`src/rtl/arm_fetch.sv`:
```
// ---------------------------------------------------------------------------
// arm_fetch
//
// Instruction fetch unit feeding arm_decode. Holds the fetch PC, issues word
// requests to instruction memory, buffers returned words and hands them to
// decode together with their address and the ARM-visible PC (address + 8).
// A redirect from the register-file side (pc_we) restarts fetch at pc_in and
// discards everything already buffered.
//
// Optional feature macro: ARM_FETCH_PREFETCH_BUF_EN
//   defined   : 2-entry buffer, fetch continues while decode holds an entry
//   undefined : 1-entry buffer, one instruction every 2 cycles when streaming
//
// Ports
//   clk         in   1   clock, all state on rising edge
//   reset       in   1   synchronous, active-high
//   imem_req    out  1   memory request valid (registered state decode)
//   imem_addr   out  32  word address requested, bits [1:0] always 0
//   imem_ack    in   1   memory accepts request, data returned same cycle
//   imem_rdata  in   32  instruction word, valid with imem_ack
//   pc_we       in   1   redirect strobe (branch, BL, write to R15)
//   pc_in       in   32  redirect target (low two bits ignored)
//   inst_valid  out  1   inst/inst_addr/pc_out hold a valid instruction
//   inst_ready  in   1   decode consumes inst this cycle
//   inst        out  32  instruction word
//   inst_addr   out  32  address of inst
//   pc_out      out  32  inst_addr + 8 (R15 as seen by the instruction)
//   dbg_state   out  2   current FSM state (0 IDLE, 1 REQ, 2 STALL)
//
// Handshakes: a transfer happens in a cycle where valid and ready/ack are
// both 1 at the rising edge. Once raised, valid and its payload stay stable
// until that transfer completes or a redirect/reset cancels it. imem_ack is
// only meaningful while imem_req=1; decode pops when inst_valid && inst_ready.
// ---------------------------------------------------------------------------
module arm_fetch #(
    parameter logic [31:0] RESET_PC = 32'h0000_0000
) (
    input  logic        clk,
    input  logic        reset,
    output logic        imem_req,
    output logic [31:0] imem_addr,
    input  logic        imem_ack,
    input  logic [31:0] imem_rdata,
    input  logic        pc_we,
    input  logic [31:0] pc_in,
    output logic        inst_valid,
    input  logic        inst_ready,
    output logic [31:0] inst,
    output logic [31:0] inst_addr,
    output logic [31:0] pc_out,
    output logic [1:0]  dbg_state
);

    localparam logic [1:0] S_IDLE  = 2'd0;
    localparam logic [1:0] S_REQ   = 2'd1;
    localparam logic [1:0] S_STALL = 2'd2;

`ifdef ARM_FETCH_PREFETCH_BUF_EN
    localparam logic [1:0] DEPTH = 2'd2;
`else
    localparam logic [1:0] DEPTH = 2'd1;
`endif

    logic [1:0]  r_state;
    logic [31:0] r_fetch_pc;
    logic [1:0]  r_count;
    logic [31:0] r_word0;
    logic [31:0] r_addr0;
`ifdef ARM_FETCH_PREFETCH_BUF_EN
    logic [31:0] r_word1;
    logic [31:0] r_addr1;
`endif

    logic        w_push;
    logic        w_pop;
    logic [1:0]  w_count_next;
    logic        w_unused_pc_lsb;

    // A redirect in the same cycle discards the returned word.
    assign w_push = (r_state == S_REQ) && imem_ack && !pc_we;
    assign w_pop  = inst_valid && inst_ready;

    // Word alignment is enforced on redirect; the dropped bits feed nothing.
    assign w_unused_pc_lsb = ^pc_in[1:0];

    always_comb begin
        w_count_next = r_count;
        if (w_push && !w_pop) begin
            w_count_next = r_count + 2'd1;
        end else if (!w_push && w_pop) begin
            w_count_next = r_count - 2'd1;
        end
    end

    always_ff @(posedge clk) begin
        if (reset) begin
            r_state    <= S_IDLE;
            r_fetch_pc <= RESET_PC;
            r_count    <= 2'd0;
            r_word0    <= 32'd0;
            r_addr0    <= 32'd0;
`ifdef ARM_FETCH_PREFETCH_BUF_EN
            r_word1    <= 32'd0;
            r_addr1    <= 32'd0;
`endif
        end else begin
            // ---------------- FSM and fetch PC ----------------
            if (pc_we) begin
                r_state    <= S_REQ;
                r_fetch_pc <= {pc_in[31:2], 2'b00};
            end else begin
                case (r_state)
                    S_IDLE: r_state <= S_REQ;
                    S_REQ: begin
                        if (w_push) begin
                            r_fetch_pc <= r_fetch_pc + 32'd4;
                            if (w_count_next == DEPTH) begin
                                r_state <= S_STALL;
                            end
                        end
                    end
                    S_STALL: begin
                        if (w_pop) begin
                            r_state <= S_REQ;
                        end
                    end
                    default: r_state <= S_IDLE;
                endcase
            end

            // ---------------- buffer occupancy ----------------
            // The pop in a redirect cycle is still delivered to decode; the
            // flush only clears what is left afterwards.
            r_count <= pc_we ? 2'd0 : w_count_next;

            // ---------------- buffer data ----------------
`ifdef ARM_FETCH_PREFETCH_BUF_EN
            if (w_pop) begin
                // Head leaves; the second entry (or the incoming word when
                // only one was held) becomes the new head.
                if (w_push && r_count == 2'd1) begin
                    r_word0 <= imem_rdata;
                    r_addr0 <= r_fetch_pc;
                end else begin
                    r_word0 <= r_word1;
                    r_addr0 <= r_addr1;
                end
                if (w_push && r_count == 2'd2) begin
                    r_word1 <= imem_rdata;
                    r_addr1 <= r_fetch_pc;
                end
            end else if (w_push) begin
                if (r_count == 2'd0) begin
                    r_word0 <= imem_rdata;
                    r_addr0 <= r_fetch_pc;
                end else begin
                    r_word1 <= imem_rdata;
                    r_addr1 <= r_fetch_pc;
                end
            end
`else
            // Single entry: a push only happens when the slot is empty or is
            // being popped in the same cycle.
            if (w_push) begin
                r_word0 <= imem_rdata;
                r_addr0 <= r_fetch_pc;
            end
`endif
        end
    end

    assign imem_req   = (r_state == S_REQ);
    assign imem_addr  = r_fetch_pc;
    assign inst_valid = (r_count != 2'd0);
    assign inst       = r_word0;
    assign inst_addr  = r_addr0;
    // Modulo 2^32: an instruction at 0xFFFF_FFFC reads R15 as 0x0000_0004.
    assign pc_out     = r_addr0 + 32'd8;
    assign dbg_state  = r_state;

endmodule

```
`config.mk`:
```
export PLATFORM = ihp-sg13g2
export DESIGN_NAME = arm_fetch
export DESIGN_NICKNAME = d
export VERILOG_FILES = /design/src/rtl/arm_fetch.sv
export SDC_FILE = /design/constraint.sdc
export NUM_CORES = 1
export LEC_CHECK = 0
export BUFFER_PORTS_ARGS = -buffer_cell sg13g2_buf_2
export CORE_MARGIN = 20
export CORE_UTILIZATION = 47
export DETAILED_ROUTE_END_ITERATION = 8
export PLACE_DENSITY = 0.78
export SYNTH_ARGS = -nofsm -noshare
export SYNTH_HDL_FRONTEND = slang
export SYNTH_SLANG_ARGS = --single-unit
```
`constraint.sdc`:
```
create_clock -name clk -period 1.3 [get_ports clk]
set_clock_uncertainty 0.1 [all_clocks]
set_input_delay 0.065 -clock clk [delete_from_list [all_inputs] [get_ports clk]]
set_output_delay 0.065 -clock clk [all_outputs]
set_load 0.1 [all_outputs]
```
==> flow_summary.toml, run 1 <==
[placement]
post-place-ws_ps = -273
port_buffers = 192
post-dp-hpwl_um = 20500
routabilityCongestion = 0.611
post-place-cells = 976

[finish]
antenna_cells = 0
final_common_cell = "buf_2"
finish.net_count = 1168
regArea_mm2 = 0.00478
nFillCells = 478
drive_above_1_share_pct = 45.0
fin_util_pct = 90.4
layout_common_cells = "buf_2, buf_1, tiehi, nand2_2, nand2_1"
area_growth_pct = 84.6
multiInputGateArea_mm2 = 0.00499
final_cells = 1109

[sta]
fmax_ghz = 0.502
setup_viol = 103
hold_slack_ps = 59.2
rsz0062_at_grt = "yes"
maxSlewHeadroom_pct = 89.3
fin_crit_sh_pct = 153
slew_violations = 0
drv_fanout = 1
fin_ws_ps = -692
final_hold_viol_count = 0
min_period_ps = 1990
worstMarginPinSlew_ps = 267

[detailed_routing]
wl_um = 34700
wire_per_inst_um = 31.3
first_pass_iters = 5
remaining_drc_errors = 0
via_per_inst = 5.84
ant_nets = 0
drtIter0Drc = 462
num_vias = 6482

[floorplanning]
dieWidth_um = 181
core.rowCount = 36
boundaryPins = 201
start_util_pct = 48.9
die_h_um = 181
dieArea_mm2 = 0.0328
n_tap_cell = 0
core_mm2 = 0.0191

[yosys]
synth.avg_cell_area_um2 = 15.4
ys_seq_area_share_pct = 50.2
ys_seq_elements = 96
synth_warnings = 1
syn-cell-area_mm2 = 0.00937
synth_cells = 608
synth_cell_types = 30

[power_and_ir_drop]
p_clk_share_pct = 34.1
pwr-share-seq_pct = 49.3
power_density_mw_per_mm2 = 492
switching_power_uw = 1920
p_comb_share_pct = 16.6
leakage_uw = 0.336
netSwitchingFraction_pct = 22.5
p_int_uw = 6600
ir_worst_vdd_mv = 13.3

[cts]
cts_tree = "done"
clk_pin_slew_ps = 30
clk_latency_ps = 300
clock-root-buffer = "buf_8"
htreeDepth = 4
numCtsBuffers = 17
cts.sinks = 96
cts_max_path_buffers = 2

[run_status]
status = "finished, violations left"
failed_checks = "fanout limit, setup timing"

[setup_path]
criticalPathCategory = "flip-flop to output pin"
setup.worst_path.start_class = "flip-flop"
cp_max_fo = 3
arrival_ps = 1830
cp_data_required_time_ps = 1130
crit_path_end_kind = "output pin"

[global_route]
antenna_found_initial = 0
grt_pass1_vias = 5835
grt-ovfl-total = 0
grt_max_degree = 17
grt_pass1_wl_um = 43200
grt_usage_pct = 11.6

[job]
maxCapViolCount = 0

[worst_hold_path]
hold_path.class = "input pin to flip-flop"
==> flip-flops by register name, indices dropped and copies added, names as in the netlist <==
signal	count
inst	32
imem_addr	30
inst_addr	30
dbg_state	2
r_count	2
==> repair_timing <==
action	4_1_cts	5_1_grt
setup endpoints to repair	108	117
setup buffers	9	30
gates resized for setup	41	237
hold buffers	69	0
pin swaps	26	104
hold endpoints to repair	65	0
==> through the flow <==
step / power (uW) / instance area, um^2 / setup TNS [ps]
after floorplan: 4930 / 10400 / -15970
after global placement: 5240 / 13400 / -4810
after detailed placement: 5260 / 13400 / -7650
after CTS: 8270 / 15600 / -9920
after global routing: 8720 / 17300 / -24250
final: 8510 / 17300 / -17370
==> cell type report <==
class / instances / area share, %
inverter: 19 / 0.598
timing repair buffer: 425 / 33.8
multi-input combinational: 438 / 28.8
tie: 102 / 4.28
sequential: 96 / 27.6
clock buffer: 29 / 4.84
==> synthesized netlist by cell type <==
library cell	instances	area (um^2)
nand4_1	14	152
buf_4	1	14.5
and4_1	5	72.6
nand2_1	157	1140
xnor2_1	34	494
nor4_2	2	43.5
mux2_1	5	90.7
or3_1	3	38.1
tielo	1	7.26
buf_2	4	36.3
nand2b_1	3	27.2
a21o_1	1	12.7
nand3_1	20	181
or2_1	2	18.1
buf_8	3	70.8
o21ai_1	15	136
nor4_1	12	131
and3_1	5	63.5
xor2_1	12	174
nor2b_1	7	63.5
tiehi	1	7.26
nor3_1	21	191
or4_1	4	58.1
and2_1	7	63.5
nor2_1	26	189
dfrbpq_1	96	4700
buf_1	45	327
inv_1	19	103
nand3b_1	2	25.4
a21oi_1	81	735
==> power groups by stage <==
stage	clock [uW]	combinational (uW)	sequential, uW
floorplan	0	333	4600
global placement	0	1020	4220
detailed placement	0	1040	4230
CTS	2880	1190	4190
global route	3040	1470	4210
finish	2900	1410	4200
==> cell families after synthesis <==
| family | synth area share, % |
|---|---|
| and+or+nand+nor | 26.2 |
| buffers and inverters | 5.89 |
| AOI/OAI and AO/OA | 9.43 |
| DFF | 50.2 |
| other | 0.155 |
| muxes | 0.968 |
| xor gates and xnor gates | 7.13 |
==> critical path, cell delays in order, from the launching register on <==
cell,delay [ps]
dfrbpq_2,190
nand4_1,190
buf_1,130
buf_1,110
or4_1,260
nor2_2,150
nand3_1,150
xnor2_1,200
buf_16,140
==> routing by layer <==
| layer | routed length (um) | part of all wire, % | global-route usage (%) | vias to the layer above |
|---|---|---|---|---|
| Metal1 | - | - | - | 2989 |
| Metal2 | 18500 | 53 | 30.9 | 3092 |
| Metal3 | 13300 | 38 | 16.6 | 394 |
| Metal4 | 2820 | 8.1 | 0.559 | 7 |
| Metal5 | 45 | 0.13 | 0 | - |
==> final timing paths <==
kind,start,endpoint,slack (ps),depth (start not counted)
max,inst_addr[10],pc_out[17],-690,8
min,reset,inst[13],60,3
max reg2reg,imem_addr[9],imem_addr[21],-160,6
min reg2reg,inst[27],inst[27],200,2
(Power assumes the default switching activity.)
==> inputs of run 2 (changes only) <==
BUFFER_PORTS_ARGS = unset   (was -buffer_cell sg13g2_buf_2)
CORE_UTILIZATION = 35   (was 47)
DONT_BUFFER_PORTS = 1   (was unset)
PLACE_DENSITY = 0.51   (was 0.78)
==> flow_summary.toml, run 2 (synthesis results as in run 1) <==
[setup_path]
cp_max_fo = 4
r2r-start = "imem_addr[7]"
reg2reg_depth = 6
arrival_ps = 1640
rr_endpoint = "imem_addr[26]"
rrSetupSlack_ps = -80
cp_data_required_time_ps = 1130
setup.worst_path.start_class = "flip-flop"
criticalPathCategory = "flip-flop to output pin"
crit_path_end_kind = "output pin"

[cts]
numCtsBuffers = 17
clock-root-buffer = "buf_8"
cts_max_path_buffers = 2
htreeDepth = 4
clk_pin_slew_ps = 30
cts_tree = "done"
cts.sinks = 96
clk_latency_ps = 300

[floorplanning]
dieArea_mm2 = 0.0415
boundaryPins = 201
core.rowCount = 42
core_mm2 = 0.0259
die_h_um = 204
dieWidth_um = 204
n_tap_cell = 0
start_util_pct = 36.2

[placement]
post-dp-hpwl_um = 19400
place_area_mm2 = 0.0118
routabilityCongestion = 0.581
port_buffers = 0

[detailed_routing]
first_pass_iters = 4
wl_um = 26600
ant_nets = 0
num_vias = 5135
drtIter0Drc = 260
remaining_drc_errors = 0
wire_per_inst_um = 27.2
via_per_inst = 5.26

[global_route]
grt_pass1_wl_um = 37700
grt_max_degree = 84
grt_pass1_vias = 5149
grt-ovfl-total = 0
grt_usage_pct = 8.06
antenna_found_initial = 0

[sta]
drv_fanout = 1
setup_viol = 105
fin_crit_sh_pct = 138
slew_violations = 0
rsz0062_at_grt = "yes"
min_period_ps = 1800
fin_ws_ps = -500
worstMarginPinSlew_ps = 532
fmax_ghz = 0.556
final_hold_viol_count = 81
hold_slack_ps = -275
maxSlewHeadroom_pct = 78.8

[run_status]
status = "finished, violations left"
failed_checks = "hold timing, fanout limit, setup timing"

[worst_hold_path]
whs_endpoint = "imem_addr[7]"
hold_path.class = "input pin to flip-flop"
hold_depth = 1
min-delay-start = "reset"

[finish]
area_growth_pct = 63.3
antenna_cells = 0
nFillCells = 1312
fin_area_mm2 = 0.0153
layout_common_cells = "buf_1, tiehi, nand2_1, nand2_2, dlygate4sd3_1"
final_common_cell = "buf_1"
multiInputGateArea_mm2 = 0.00489
largest_register_ffs = 32
finish.net_count = 1035
drive_above_1_share_pct = 32.7
regArea_mm2 = 0.00478

[power_and_ir_drop]
total_power_uw = 8220
ir_worst_vdd_mv = 9.49
leakage_uw = 0.802
power_density_mw_per_mm2 = 537

[job]
maxCapViolCount = 0
run 2: worst max path at each step:
| stage | start | to | slack [ps] | cells after the start |
|---|---|---|---|---|
| 3_3_place_gp | inst_addr[10] | pc_out[29] | -200 | 6 |
| 5_1_grt | inst_addr[6] | pc_out[29] | -610 | 7 |
| 2_1_floorplan | inst_addr[3] | pc_out[29] | -780 | 7 |
| 6_report | inst_addr[6] | pc_out[22] | -500 | 8 |
| 4_1_cts | inst_addr[3] | pc_out[23] | -530 | 8 |
| 3_5_place_dp | dbg_state[1] | inst_addr[31] | -210 | 8 |
run 2: area by class of cell:
class	count	area share [%]
Multi-Input combinational cell	438	32.0
Tie cell	102	4.84
Clock buffer	30	5.52
Sequential cell	96	31.2
Timing Repair Buffer	292	25.7
Inverter	19	0.676
run 2: timing repair:
item                                   4_1_cts  5_1_grt
setup endpoints to repair                  105      118
hold buffers                                53       12
resized for setup                           47      173
pin swaps                                   20       88
endpoints found under the hold margin       96       82
setup buffers                               13       16
run 2: layer usage:
layer / GRT usage (%) / routed length (um) / part of all wire [%] / vias up
Metal2: 20.5 / 14700 / 56 / 2332
Metal1: - / - / - / 2725
Metal5: 0 / 2 / 0.0075 / -
Metal3: 12.6 / 11400 / 43 / 76
Metal4: 0 / 388 / 1.5 / 2
run 2: critical path, stage by stage, from the launching register on:
cell and delay, ps:
dfrbpq_2 180, nand4_1 120, buf_4 100, nor4_2 210
buf_1 130, and2_2 130, nand3_1 120, xnor2_1 170
buf_8 160
run 2: through the flow:
stage | cells | setup slack [ps] | util (%) | TNS, ps
2_1_floorplan | 708 | -778 | - | -15970
3_3_place_gp | 851 | -205 | 45.7 | -4330
3_5_place_dp | 852 | -209 | 45.7 | -7310
4_1_cts | 946 | -526 | 53.8 | -21820
5_1_grt | 977 | -612 | 59.0 | -21170
6_report | 977 | -500 | 59.0 | -11830
run 2: where the power goes:
part	switching (uW)	internal, uW	total [uW]
registers	52.1	4150	4200
clock network	935	1950	2890
logic	771	357	1130
total	1760	6460	8220
==> inputs of run 3 (changes only) <==
ABC_AREA = 1   (was unset)
==> flow_summary.toml, run 3 <==
[yosys]
synth_common_cells = "dfrbpq_1, inv_1, a21oi_1"
synth_top_cell_area_share_pct = 52.2
synth_cell_types = 28
yosys.area.top_type = "dfrbpq_1"
synth.avg_cell_area_um2 = 15.2
synth_cells = 594
synth_area_leaders = "dfrbpq_1, a21oi_1, o21ai_1"
syn-cell-area_mm2 = 0.00900
ys.flop_type = "dfrbpq_1"
ys_seq_area_share_pct = 52.2
ys_seq_elements = 96
synth_warnings = 1

[detailed_routing]
metal2_length_um = 14100
remaining_drc_errors = 0
first_pass_iters = 4
wl_metal4_um = 357
wire_per_inst_um = 23.7
num_vias = 5183
via_per_inst = 4.92
ant_nets = 0
drtIter0Drc = 174
route.metal3.wl_um = 10500
wl_um = 25000

[finish]
nFillCells = 1344
largest_register_ffs = 32
layout_common_cells = "buf_1, tiehi, dfrbpq_1, inv_1, a21oi_1"
regArea_mm2 = 0.00473
final_common_cell = "buf_1"
antenna_cells = 0
fin_util_pct = 58.8
drive_above_1_share_pct = 18.9
finish.net_count = 1110
area_growth_pct = 61.9
final_cells = 1054
multiInputGateArea_mm2 = 0.00368

[setup_path]
rrSetupSlack_ps = -960
cp_max_fo = 3
reg2reg_depth = 16
setup.worst_path.start_class = "flip-flop"
r2r-start = "imem_addr[3]"
crit_buf_inv = 13
cp_slowest_cell = "dfrbpq_2"
critPathTopFamily = "simple AND/OR/NAND/NOR gates"
rr_endpoint = "imem_addr[27]"
cp_data_required_time_ps = 1130
criticalPathCategory = "flip-flop to output pin"
cpPeakStageDelay_ps = 190
arrival_ps = 2560
crit_path_frequent_cell = "buf_1"
crit_path_end_kind = "output pin"

[sta]
fin_crit_sh_pct = 210
fin_ws_ps = -1420
slew_violations = 0
maxSlewHeadroom_pct = 78.8
final_hold_viol_count = 0
drv_fanout = 1
worstMarginPinSlew_ps = 530
rsz0062_at_grt = "yes"
setup_viol = 45
fmax_ghz = 0.367
min_period_ps = 2720
hold_slack_ps = 122
setup-tns-final_ps = -30950

[global_route]
antenna_found_initial = 0
grt_pass1_wl_um = 36200
grt_usage_pct = 8.02
grt_pass1_vias = 5245
grt_max_degree = 33
grt-ovfl-total = 0

[cts]
clk_latency_ps = 300
htreeDepth = 4
cts.sinks = 96
cts_tree = "done"
cts_max_path_buffers = 2
clock-root-buffer = "buf_8"
numCtsBuffers = 17
clk_pin_slew_ps = 30

[placement]
routabilityCongestion = 0.577
post-place-cells = 893
post-dp-hpwl_um = 18700
port_buffers = 0

[floorplanning]
start_util_pct = 36.3
boundaryPins = 201
n_tap_cell = 0
core.rowCount = 41
dieArea_mm2 = 0.0402
core_mm2 = 0.0248
die_h_um = 200
dieWidth_um = 200

[power_and_ir_drop]
leakage_uw = 0.747
netSwitchingFraction_pct = 24.2
pwr-share-seq_pct = 49.1
ir_worst_vdd_mv = 9.10
p_int_uw = 6560
p_clk_share_pct = 33.6
p_comb_share_pct = 17.2
switching_power_uw = 2090
power_density_mw_per_mm2 = 593

[job]
maxCapViolCount = 0

[worst_hold_path]
whs_endpoint = "imem_addr[18]"
min-delay-start = "pc_we"
hold_path.class = "input pin to flip-flop"
hold_depth = 3

[run_status]
status = "finished, violations left"
failed_checks = "fanout limit, setup timing"
==> run 3: changes by cell type in the layout (fill, tap and decap cells not counted), sizes merged, moves of 15 or more <==
cell / delta
inv: +77
nand2: -112
a22oi: +28
nand3: +15
o21ai: +49
buf: +77
==> run 3: worst max path at each step <==
| stage | from | endpoint | slack (ps) | cells after the start |
|---|---|---|---|---|
| 4_1_cts | inst_addr[3] | pc_out[31] | -1350 | 23 |
| 2_1_floorplan | inst_addr[3] | pc_out[28] | -1690 | 23 |
| 5_1_grt | inst_addr[3] | pc_out[16] | -1660 | 30 |
| 3_5_place_dp | inst_addr[3] | pc_out[28] | -1070 | 25 |
| 3_3_place_gp | inst_addr[3] | pc_out[28] | -1010 | 25 |
| 6_report | inst_addr[3] | pc_out[19] | -1420 | 29 |
==> run 3: cells by family after synthesis <==
| kind of cell | Yosys count | synth area share (%) |
|---|---|---|
| xor+xnor | 29 | 4.68 |
| other cells | 2 | 0.161 |
| simple gates | 143 | 14.1 |
| compound gates | 187 | 19.5 |
| flops | 96 | 52.2 |
| buf+inv | 137 | 9.27 |
==> run 3: layout make-up <==
type / count / area share (%)
Timing Repair Buffer: 369 / 27.4
Tie cell: 102 / 5.08
Clock buffer: 32 / 5.89
Sequential cell: 96 / 32.4
Multi-Input combinational cell: 359 / 25.2
Inverter: 96 / 3.95
==> run 3: per-layer routing <==
layer,up-vias,GRT usage (%),part of all wire [%]
Metal1,2844,-,-
Metal2,2272,20.8,56
Metal3,67,12.2,42
Metal4,0,0,1.4
Metal5,-,0,0
==> run 3: what timing repair did <==
action	4_1_cts	5_1_grt
setup buffers	45	21
pin swaps	12	17
hold endpoints to repair	68	0
resized for setup	25	64
endpoints found under the setup margin	60	121
hold buffers	67	0
==> run 3: worst register-to-register path: stages, from the launching register on <==
cell and delay (ps):
dfrbpq_2 190, nand2_2 60, nor3_2 90, nand4_1 150, nor3_2 120, nand4_1 190, nor3_2 120, nand4_1 160
nor3_2 150, nand4_1 130, buf_2 120, nor3_2 170, buf_1 130, inv_2 30, nand2b_1 40, nand3_1 90
a21oi_1 90
==> run 3: through the flow <==
step | setup slack (ps) | cell area, um^2 | total power (uW)
after floorplan | -1690 | 10500 | 5370
after global placement | -1010 | 11800 | 5560
after detailed placement | -1070 | 11800 | 5570
after CTS | -1350 | 14100 | 8680
after global routing | -1660 | 14600 | 8920
final | -1420 | 14600 | 8650
==> run 3: power groups by stage <==
stage	sequential (uW)	combinational [uW]	clock, uW
final	4250	1490	2910
after global routing	4260	1570	3090
after CTS	4250	1450	2980
after detailed placement	4280	1290	0
after global placement	4280	1280	0
after floorplan	4800	566	0
